### config.mk
export PLATFORM = ihp-sg13g2
export DESIGN_NAME = fp_norm_pack
export DESIGN_NICKNAME = d
export VERILOG_FILES = /design/src/rtl/fp_norm_pack.sv
export SDC_FILE = /design/constraint.sdc
export NUM_CORES = 1
export LEC_CHECK = 0
export ABC_AREA = 0
export BUFFER_PORTS_ARGS = -buffer_cell sg13g2_buf_2
export CAP_MARGIN = 20
export CORE_UTILIZATION = 58
export CTS_CLUSTER_SIZE = 8
export DETAILED_ROUTE_END_ITERATION = 7
export GPL_TIMING_DRIVEN = 0
export PLACE_DENSITY = 0.89
export SLEW_MARGIN = 20
export SYNTH_ARGS = -nofsm -noshare
export SYNTH_HDL_FRONTEND = slang
export SYNTH_SLANG_ARGS = --single-unit
export TNS_END_PERCENT = 100
### constraint.sdc
create_clock -name clk -period 1.9 [get_ports clk]
set_input_delay 0.285 -clock clk [delete_from_list [all_inputs] [get_ports clk]]
set_output_delay 0.285 -clock clk [all_outputs]
set_load 0.005 [all_outputs]
### src/rtl/fp_norm_pack.sv
// Post-add normalize/pack stage: iteratively normalizes a raw mantissa sum
// one shift per clock and packs an IEEE-754 single-precision result.
module fp_norm_pack #(
  parameter int unsigned EXP_W = 8,
  parameter int unsigned MAN_W = 23
) (
  input  logic                     clk,
  input  logic                     rst_n,
  input  logic                     in_valid,
  output logic                     in_ready,
  input  logic [MAN_W+1:0]         sum,
  input  logic                     new_sign,
  input  logic [EXP_W-1:0]         exp_in,
  output logic                     out_valid,
  input  logic                     out_ready,
  output logic [EXP_W+MAN_W:0]     result,
  output logic                     overflow,
  output logic                     underflow
);

  localparam int unsigned SUM_W = MAN_W + 2;
  localparam int unsigned E_W   = EXP_W + 2;
  localparam int unsigned RES_W = 1 + EXP_W + MAN_W;

  localparam logic signed [E_W-1:0] E_ZERO = E_W'(0);
  localparam logic signed [E_W-1:0] E_ONE  = E_W'(1);
  localparam logic signed [E_W-1:0] E_MAX  = E_W'((2 ** EXP_W) - 1);

  typedef enum logic [1:0] {
    IDLE = 2'd0,
    NORM = 2'd1,
    DONE = 2'd2
  } state_t;

  state_t                  r_state;
  logic [SUM_W-1:0]        r_m;
  logic                    r_s;
  logic signed [E_W-1:0]   r_e;
  logic                    r_in_ready;
  logic                    r_out_valid;
  logic [RES_W-1:0]        r_result;
  logic                    r_overflow;
  logic                    r_underflow;

  // Zero, flushed and saturated encodings built from the latched sign.
  logic [RES_W-1:0]        w_flush;
  logic [RES_W-1:0]        w_inf;
  logic [RES_W-1:0]        w_norm;

  assign w_flush = {r_s, {EXP_W{1'b0}}, {MAN_W{1'b0}}};
  assign w_inf   = {r_s, {EXP_W{1'b1}}, {MAN_W{1'b0}}};
  assign w_norm  = {r_s, r_e[EXP_W-1:0], r_m[MAN_W-1:0]};

  always_ff @(posedge clk) begin
    if (!rst_n) begin
      r_state     <= IDLE;
      r_m         <= '0;
      r_s         <= 1'b0;
      r_e         <= E_ZERO;
      r_in_ready  <= 1'b1;
      r_out_valid <= 1'b0;
      r_result    <= '0;
      r_overflow  <= 1'b0;
      r_underflow <= 1'b0;
    end else begin
      case (r_state)
        IDLE: begin
          if (in_valid && r_in_ready) begin
            r_m        <= sum;
            r_s        <= new_sign;
            r_e        <= $signed({2'b00, exp_in});
            r_in_ready <= 1'b0;
            r_state    <= NORM;
          end
        end

        // One normalization decision per cycle, in fixed priority order.
        NORM: begin
          if (r_m == '0) begin
            r_result    <= '0;
            r_out_valid <= 1'b1;
            r_state     <= DONE;
          end else if (r_e == E_ZERO) begin
            r_result    <= w_flush;
            r_underflow <= 1'b1;
            r_out_valid <= 1'b1;
            r_state     <= DONE;
          end else if (r_e == E_MAX) begin
            r_result    <= w_inf;
            r_overflow  <= 1'b1;
            r_out_valid <= 1'b1;
            r_state     <= DONE;
          end else if (r_m[MAN_W+1]) begin
            r_m <= r_m >> 1;
            r_e <= r_e + E_ONE;
          end else if (r_m[MAN_W]) begin
            r_result    <= w_norm;
            r_out_valid <= 1'b1;
            r_state     <= DONE;
          end else if (r_e == E_ONE) begin
            // Shifting further would need a denormal; flush instead.
            r_result    <= w_flush;
            r_underflow <= 1'b1;
            r_out_valid <= 1'b1;
            r_state     <= DONE;
          end else begin
            r_m <= r_m << 1;
            r_e <= r_e - E_ONE;
          end
        end

        DONE: begin
          if (out_ready) begin
            r_out_valid <= 1'b0;
            r_overflow  <= 1'b0;
            r_underflow <= 1'b0;
            r_in_ready  <= 1'b1;
            r_state     <= IDLE;
          end
        end

        default: begin
          r_state    <= IDLE;
          r_in_ready <= 1'b1;
        end
      endcase
    end
  end

  assign in_ready  = r_in_ready;
  assign out_valid = r_out_valid;
  assign result    = r_result;
  assign overflow  = r_overflow;
  assign underflow = r_underflow;

endmodule
==> impl_metrics.toml, run 1 <==
[global_route]
pin_count_of_the_biggest_net_entering_global_routing = 17
grt_antenna_before_repair = 0
grt_remaining_overflow = 0
grt_pass1_vias = 4687
global_route.usage.total_pct = 11.28
grt_pass1_wl_mm = 30.51

[placement]
placed_area_um2 = 9838
place_inst = 719
gp_congestion = 0.5282
dpl.hpwl_mm = 15.77
detailedPlace.worstSlack_ns = -0.2667
place.port_buffers = 72

[min_path]
holdCritPathClass = "input pin to flop"

[clocking]
clkLatencyLatePin_ns = 0.34
clockBufferDepth = 2
cts.reportedPaths.clkPinSlew_ns = 0.03
h_tree_levels = 4
cts_hold_buf = 0
number_of_buffers_inserted_during_clock_tree_synthesis = 17
tritoncts = "done"
tritoncts_num_sinks = 74
cts_root_buf = "sg13g2_buf_4"

[detailed_routing]
post-route-drc-count = 0
vias = 4893
via_per_inst = 6.524
count_of_antenna_violating_nets_left_after_detailed_routing = 0
firstDrtPassIters = 5
dr.first_iter.drc_count = 546
detail_route.wl_per_cell_um = 26.57
wirelength_mm = 19.92

[yosys]
dominantRegCellSynth = "sg13g2_dfrbpq_1"
avgSynthCellArea_um2 = 15.82
synth-warning-count = 1
yosysTopAreaCell = "sg13g2_dfrbpq_1"
area_share_of_the_leading_cell_type_in_the_synthesized_netlist_pct = 43.72
synth_area_um2 = 8292
netlist_top_cells_area = "sg13g2_dfrbpq_1 44%, sg13g2_o21ai_1 10%, sg13g2_nand2_1 5.8%"
gate_count_of_the_mapped_netlist = 524
synth_cell_types = 36
synth-seq-area-share_pct = 43.72
synth.ff_latch_count = 74

[sta]
relSlewSlack_pct = 88.14
worst_slew_pin_slew_ns = 0.2974
maxClockFrequency_mhz = 535.0
setup-violations-final = 0
max_fanout_violation_count = 1
period_share_pct = 98.38
timing_hold_violations_final = 0
postLayoutSetupSlackWorst_ns = 0.03083
final-max-slew-violation-count = 0
finClkSkew_ns = 0.01005
finalCriticalPeriod_ns = 1.869

[critical_path]
critical_path_peak_fanout = 8
crit_path_cell_trace = "buf_8, buf_4, or4_1, buf_2, nor2_2, a221oi_1, o21ai_1, buf_4, buf_16, buf_8, buf_16, buf_2, nand3_1, o21ai_1"
timing.critical_path.required_ns = 2.11
slowest_delay_ns = 0.20
cp.arrival_ns = 2.08
crit_slowest_cell = "sg13g2_or4_1"
cp-end-kind = "flop"
cp-start-kind = "flop"
crit_type = "flop to flop"
cp_top_family = "buffers and inverters"
critPathBufInv = 8

[power]
ir_drop_v = 0.01338
powerDensity_nw_per_um2 = 738.8
p_leak_nw = 295.3

[die]
row_count = 31
tap_cells = 0
die_ar_um2 = 23890
io_pins = 74
core-area_um2 = 13950
die_h_um = 154.6
starting_density_of_the_core_pct = 59.44
fp.dieW_um = 154.6

[layout]
drive_above_1_share_pct = 20.27
n_antenna_cell = 0
design_area_um2 = 10390
final_util_pct = 74.49
synthToLayoutAreaGrowth_pct = 25.32
stdcell_count = 750
final_net_count = 784

[outcome]
failing_checks = "max-fanout violations"
run_status = "finished with violations"

[run]
timing.max_cap.violations = 0
[cells by family (layout without fill, tap and decap cells)]
family                    count (synthesis)  in the layout  share of synthesized area [%]
and+or+nand+nor                         210            210                          24.64
AOI/OAI and AO/OA                       165            165                          20.50
DFF                                      74             74                          43.72
buffers and inverters                    69            222                          10.04
muxes                                     3              3                         0.6565
xor gates and xnor gates                  2              2                         0.3501
other                                     1             74                        0.08753
[synth_stat cells, drive strengths merged, types with 2 or more instances]
library cell and n:
nand2 67, buf 60, dfrbpq 74, nor2b 6, or3 3, inv 9
nor2 15, or4 28, a221oi 24, a22oi 4, and2 7, and4 3
o21ai 94, mux2 3, or2 2, a21o 15, nand4 3, and3 2
nor4 8, nor3 10, nand3 43, nand2b 12, a21oi 28
[sequential cells by signal, summed over array words and instances, names as in the netlist]
signal,cells
r_e,10
in_ready,1
r_state,2
r_m,25
result,32
underflow,1
overflow,1
r_s,1
out_valid,1
[area by class of cell]
class | instances | area (um2)
tie cells | 74 | 537.1
inverters | 9 | 48.99
plain buffers | 60 | 783.8
clock inverters | 6 | 32.66
multi-input cells | 380 | 3832
flip-flops and latches | 74 | 3625
fillers | 608 | 3558
repair buffers | 130 | 1139
clock buffers | 17 | 391.9
[path summary, 6_finish.rpt]
kind / start / endpoint / slack [ns] / cells past startpoint
setup / recovery: r_e[1] / result[12] / 0.03 / 14
hold / removal: new_sign / r_s / 0.14 / 3
setup reg to reg: r_e[1] / result[12] / 0.03 / 14
hold reg to reg: result[16] / result[16] / 0.29 / 2
[metal layers]
metal | global-route usage [%] | vias up | wire (um)
Metal1 | - | 2331 | -
Metal2 | 27.91 | 2200 | 9102
Metal3 | 17.55 | 345 | 8671
Metal4 | 0.9783 | 17 | 2032
Metal5 | 0 | - | 118
[power breakdown]
part | total, mW | internal, mW | switching, mW
logic | 3.63 | 1.60 | 2.03
registers | 2.99 | 2.69 | 0.304
clock network | 1.06 | 0.644 | 0.414
total | 7.68 | 4.93 | 2.74
[what timing repair did]
action                                  in CTS  in global routing
setup buffers                                2                  6
pin swaps                                    3                  7
endpoints found under the setup margin      36                 51
resized for setup                            8                 14
hold endpoints to repair                     0                  0
[layout by cell type, fill, tap and decap left out]
cell             synthesis  layout
sg13g2_or4_1            28      28
sg13g2_nand3_1          43      43
sg13g2_a22oi_1           4       4
sg13g2_buf_1            26      68
sg13g2_o21ai_1          94      94
sg13g2_nor2_1           12      12
sg13g2_nand2b_1         12      12
sg13g2_and3_1            2       2
sg13g2_and4_1            3       3
sg13g2_dfrbpq_1         74      74
sg13g2_or3_1             3       3
sg13g2_a21o_1           15      15
sg13g2_buf_2            10      93
sg13g2_mux2_1            3       3
sg13g2_a221oi_1         24      24
sg13g2_nor3_1            9       9
sg13g2_inv_1             9      15
sg13g2_tiehi             1      74
sg13g2_nor2_2            3       3
sg13g2_buf_8             7      24
sg13g2_xor2_1            1       1
sg13g2_and2_1            7       7
sg13g2_buf_16            3       3
sg13g2_nand4_1           3       3
sg13g2_buf_4            14      19
sg13g2_nor2b_1           6       6
sg13g2_or2_1             2       2
sg13g2_nand2_1          66      66
sg13g2_nand3b_1          1       1
sg13g2_nor4_2            5       5
sg13g2_a21oi_1          26      25
sg13g2_nand2_2           1       1
sg13g2_nor3_2            1       1
sg13g2_nor4_1            3       3
sg13g2_a21oi_2           2       3
sg13g2_xnor2_1           1       1
[tightest hold or removal path: cells and delay by family]
family          cells  cell delay, ns
buf+inv             1            0.06
compound gates      1            0.05
simple gates        1            0.03
[metrics by stage]
| stage | setup TNS, ns | power, mW | hold slack (ns) |
|---|---|---|---|
| 2_1_floorplan | 0 | 5.323 | 0.2742 |
| 3_3_place_gp | 0 | 5.967 | 0.2782 |
| 3_5_place_dp | -4.411 | 6.334 | 0.2849 |
| 4_1_cts | 0 | 7.448 | 0.1192 |
| 5_1_grt | -0.3331 | 8.037 | 0.1209 |
| 6_report | 0 | 7.677 | 0.1363 |
(Power assumes the default switching activity.)
==> inputs of run 2 (changes only) <==
Settings changed: MAX_ROUTING_LAYER set to Metal4.
==> impl_metrics.toml, run 2 (synthesized netlist as in run 1, its figures left out) <==
[power]
p_total_mw = 7.672
ir_drop_v = 0.01026
power_frac_seq_pct = 38.9
clkPwrFrac_pct = 13.8
power.switching_mw = 2.745
p_leak_nw = 295.6
power.switching_fraction_pct = 35.78
cell_internal_pwr_mw = 4.926
powerDensity_nw_per_um2 = 739.9
comb_power_share_pct = 47.2

[critical_path]
cp-end-kind = "flop"
cp-start-kind = "flop"
cp.arrival_ns = 2.07
ff2ff_path_depth = 13
ff2ff_setup_slack_ns = 0.04
crit_path_cell_trace = "buf_8, buf_4, or4_1, buf_2, nor2_2, a221oi_1, o21ai_1, buf_4, buf_2, buf_8, buf_2, nand3_1, a21oi_2"
r2r-start = "r_e[1]"
timing.critical_path.required_ns = 2.11
crit_slowest_cell = "sg13g2_or4_1"
timing.rr.end = "result[28]"
slowest_delay_ns = 0.20
critPathMostFrequentCell = "sg13g2_buf_2"
crit_type = "flop to flop"
critical_path_peak_fanout = 8

[detailed_routing]
detail_route.wl_per_cell_um = 26.55
firstDrtPassIters = 5
detail_route.wirelength.metal2_mm = 9.246
metal4_length_mm = 1.842
post-route-drc-count = 0
wirelength_mm = 19.86
via_per_inst = 6.453
dr.first_iter.drc_count = 512
metal3_length_mm = 8.767
count_of_antenna_violating_nets_left_after_detailed_routing = 0
vias = 4827

[sta]
worst_slew_pin_slew_ns = 0.3015
finClkSkew_ns = 0.003093
maxClockFrequency_mhz = 538.9
timing_hold_violations_final = 0
totalNegativeSetupSlack_ns = 0
period_share_pct = 97.67
unrepaired_setup_endpoints_after_global_routing = "yes"
max_fanout_violation_count = 1
finalCriticalPeriod_ns = 1.856
relSlewSlack_pct = 87.98
setup-violations-final = 0
final-max-slew-violation-count = 0

[global_route]
grt_antenna_before_repair = 0
pin_count_of_the_biggest_net_entering_global_routing = 17
grt_remaining_overflow = 0
global_route.usage.total_pct = 15.73
grt_pass1_wl_mm = 30.61
grt_pass1_vias = 4684

[die]
die_h_um = 154.6
core-area_um2 = 13950
io_pins = 74
starting_density_of_the_core_pct = 59.44
row_count = 31
tap_cells = 0
fp.dieW_um = 154.6
die_ar_um2 = 23890

[clocking]
tritoncts_num_sinks = 74
cts.reportedPaths.clkPinSlew_ns = 0.03
cts_root_buf = "sg13g2_buf_4"
clockBufferDepth = 2
clkLatencyLatePin_ns = 0.34
h_tree_levels = 4
cts_hold_buf = 0
tritoncts = "done"
number_of_buffers_inserted_during_clock_tree_synthesis = 17

[outcome]
failing_checks = "max-fanout violations"
run_status = "finished with violations"

[layout]
drive_above_1_share_pct = 20.19
n_antenna_cell = 0
multi_input_area_um2 = 3832
mostFrequentLayoutCell = "sg13g2_o21ai_1"
largest_register_ff_count = 32
final_net_count = 782
layout.cells.most_common_list = "94 x sg13g2_o21ai_1, 93 x sg13g2_buf_2, 74 x sg13g2_dfrbpq_1, 74 x sg13g2_tiehi, 67 x sg13g2_buf_1"
nFillCells = 613
ff_latch_area_um2 = 3625
synthToLayoutAreaGrowth_pct = 25.05

[min_path]
worstHoldEndpoint = "r_s"
holdCritPathClass = "input pin to flop"
holdCritStartpoint = "new_sign"
min_path_cells = 3

[placement]
place.port_buffers = 72
gp_congestion = 0.6555
dpl.hpwl_mm = 15.77

[run]
timing.max_cap.violations = 0
-- run 2: critical path: cells and delay by family (launching register included) --
family,cells,cell delay [ns]
simple gates,3,0.41
flops,1,0.19
buf+inv,7,0.72
compound gates,3,0.41
-- run 2: timing repair --
| item | 4_1_cts | 5_1_grt |
|---|---|---|
| setup buffers | 2 | 4 |
| setup endpoints to repair | 36 | 49 |
| gates resized for setup | 8 | 12 |
| pin swaps | 3 | 5 |
-- run 2: per-stage QoR --
stage	hold WS [ns]	setup WS (ns)	area [um2]	instances	utilization (%)
CTS	0.1192	0.002477	10300	744	73.82
global placement	0.2782	0.3423	9475	669	67.92
finish	0.1334	0.04434	10370	748	74.34
detailed placement	0.2849	-0.2667	9838	719	70.53
global route	0.1086	-0.05359	10370	748	74.34
floorplan	0.2742	0.5658	8822	597	-
-- run 2: area by class of cell --
class / count / area share, %
tie cells: 74 / 5.179
inverters: 9 / 0.4724
clock buffers: 17 / 3.780
flip-flops and latches: 74 / 34.96
multi-input cells: 380 / 36.96
plain buffers: 60 / 7.559
clock inverters: 6 / 0.3150
repair buffers: 128 / 10.78
-- run 2: power groups by stage --
stage / sequential [mW] / clock (mW) / combinational, mW
2_1_floorplan: 2.88 / 0 / 2.44
3_3_place_gp: 2.98 / 0 / 2.99
3_5_place_dp: 3.00 / 0 / 3.34
4_1_cts: 2.97 / 1.08 / 3.40
5_1_grt: 3.02 / 1.15 / 3.86
6_report: 2.99 / 1.06 / 3.62
-- run 2: how the worst max path moves through the flow --
stage                       start         end  slack, ns  depth (start not counted)
after detailed placement   r_e[1]  result[13]      -0.27                         14
final                      r_e[1]  result[28]       0.04                         13
after global placement    r_m[22]  result[14]       0.34                          9
after global routing       r_e[1]  result[28]      -0.05                         13
after floorplan           r_m[16]  result[12]       0.57                          9
after CTS                  r_e[1]  result[14]      0.002                         14
-- run 2: layer usage --
| metal | GRT usage, % | vias to the layer above | part of all wire, % |
|---|---|---|---|
| Metal2 | 28.08 | 2173 | 47 |
| Metal4 | 0.9783 | 0 | 9.3 |
| Metal3 | 17.56 | 327 | 44 |
| Metal1 | - | 2327 | - |
| Metal5 | - | - | 0 |
==> inputs of run 3 (changes only) <==
Settings changed: GPL_TIMING_DRIVEN 0 to 1.
==> impl_metrics.toml, run 3 (synthesized netlist as in run 1, its figures left out) <==
[outcome]
run_status = "finished with violations"
failing_checks = "max-fanout violations"

[die]
fp.dieW_um = 154.6
starting_density_of_the_core_pct = 59.44
die_ar_um2 = 23890
io_pins = 74
row_count = 31
core-area_um2 = 13950
tap_cells = 0
die_h_um = 154.6

[global_route]
grt_remaining_overflow = 0
grt_pass1_wl_mm = 28.94
routing_layer_with_the_top_usage_in_global_route = "Metal2"
global_route.usage.metal4_pct = 0.3837
grt_use_metal2_pct = 27.03
pin_count_of_the_biggest_net_entering_global_routing = 17
global_route.usage.total_pct = 14.64
metal3_usage_pct = 16.06
grt_antenna_before_repair = 0
grt_pass1_vias = 4456

[detailed_routing]
post-route-drc-count = 0
wirelength_mm = 18.03
firstDrtPassIters = 4
detail_route.wl_per_cell_um = 25.47
dr.first_iter.drc_count = 371
via_per_inst = 6.292
vias = 4455
count_of_antenna_violating_nets_left_after_detailed_routing = 0

[sta]
unrepaired_setup_endpoints_after_global_routing = "no"
relSlewSlack_pct = 86.53
worst_slew_pin_slew_ns = 0.3377
setup-violations-final = 0
timing_hold_violations_final = 0
postLayoutSetupSlackWorst_ns = 0.1566
finalHoldWorstSlack_ns = 0.1176
totalNegativeSetupSlack_ns = 0
finalCriticalPeriod_ns = 1.743
period_share_pct = 91.76
maxClockFrequency_mhz = 573.6
final-max-slew-violation-count = 0
finClkSkew_ns = 0.005090
max_fanout_violation_count = 1

[clocking]
number_of_buffers_inserted_during_clock_tree_synthesis = 17
post_cts_resize_count = 0
tritoncts = "done"
cts_root_buf = "sg13g2_buf_4"
cts_hold_buf = 0
cts_post_setup_buffers_inserted = 0
cts.reportedPaths.clkPinSlew_ns = 0.04
tritoncts_num_sinks = 74
h_tree_levels = 4
clockBufferDepth = 2
clkLatencyLatePin_ns = 0.34

[layout]
stdcell_count = 708
layout.cells.most_common_list = "94 x sg13g2_o21ai_1, 76 x sg13g2_buf_2, 74 x sg13g2_dfrbpq_1, 74 x sg13g2_tiehi, 72 x sg13g2_buf_1"
drive_above_1_share_pct = 14.83
n_antenna_cell = 0
mostFrequentLayoutCell = "sg13g2_o21ai_1"
largest_register_ff_count = 32
final_net_count = 742
synthToLayoutAreaGrowth_pct = 16.67
final_util_pct = 69.35
design_area_um2 = 9674

[placement]
placed_area_um2 = 9233
place_inst = 683
dpl.hpwl_mm = 14.09
place.port_buffers = 73
gp_congestion = 0.6284
detailedPlace.worstSlack_ns = 0.1170

[critical_path]
crit_type = "flop to flop"
cp_top_family = "simple AND/OR/NAND/NOR gates"
slowest_delay_ns = 0.26
cp-end-kind = "flop"
crit_path_cell_trace = "buf_1, nand2_1, nor4_2, nor2_2, a21oi_2, buf_1, buf_1, or4_1, o21ai_1"
crit_slowest_cell = "sg13g2_nor4_2"
ff2ff_path_depth = 9
critical_path_peak_fanout = 8
path_depth = 9
timing.critical_path.required_ns = 2.11
critPathBufInv = 3
cp.arrival_ns = 1.96
critPathMostFrequentCell = "sg13g2_buf_1"
cp-start-kind = "flop"

[power]
comb_power_share_pct = 39.4
clkPwrFrac_pct = 16.0
p_total_mw = 6.741
power.switching_fraction_pct = 36.42
ir_drop_v = 0.02020
powerDensity_nw_per_um2 = 696.8
cell_internal_pwr_mw = 4.286
power.switching_mw = 2.455
p_leak_nw = 319.5
power_frac_seq_pct = 44.6

[run]
timing.max_cap.violations = 0

[min_path]
min_path_cells = 3
holdCritPathClass = "input pin to flop"
[run 3: power groups by stage]
stage | registers [mW] | logic, mW | clock network [mW]
4_1_cts | 2.99 | 2.57 | 1.10
3_3_place_gp | 2.99 | 2.46 | 0
3_5_place_dp | 3.01 | 2.55 | 0
6_report | 3.00 | 2.66 | 1.08
5_1_grt | 3.04 | 2.92 | 1.17
2_1_floorplan | 2.88 | 2.44 | 0
[run 3: layer usage]
metal | wire (um) | up-vias
Metal1 | - | 2247
Metal2 | 9057 | 1993
Metal3 | 7934 | 215
Metal4 | 1040 | 0
Metal5 | 0 | -
[run 3: worst paths after layout]
check,endpoint,start,slack (ns)
max,r_m[19],r_e[5],0.16
min,r_s,new_sign,0.12
max reg2reg,r_m[19],r_e[5],0.16
min reg2reg,overflow,overflow,0.29
[run 3: worst min-delay path: stages]
cell and delay (ns):
sg13g2_buf_2 0.06, sg13g2_nand2_1 0.03, sg13g2_a21oi_1 0.05
[run 3: layout make-up]
class,instances,area [um2]
clock buffer,17,391.9
clock inverter,6,32.66
fill,668,4275
inverter,9,48.99
multi-input combinational,380,3827
sequential,74,3625
tie,74,537.1
timing repair buffer,148,1212
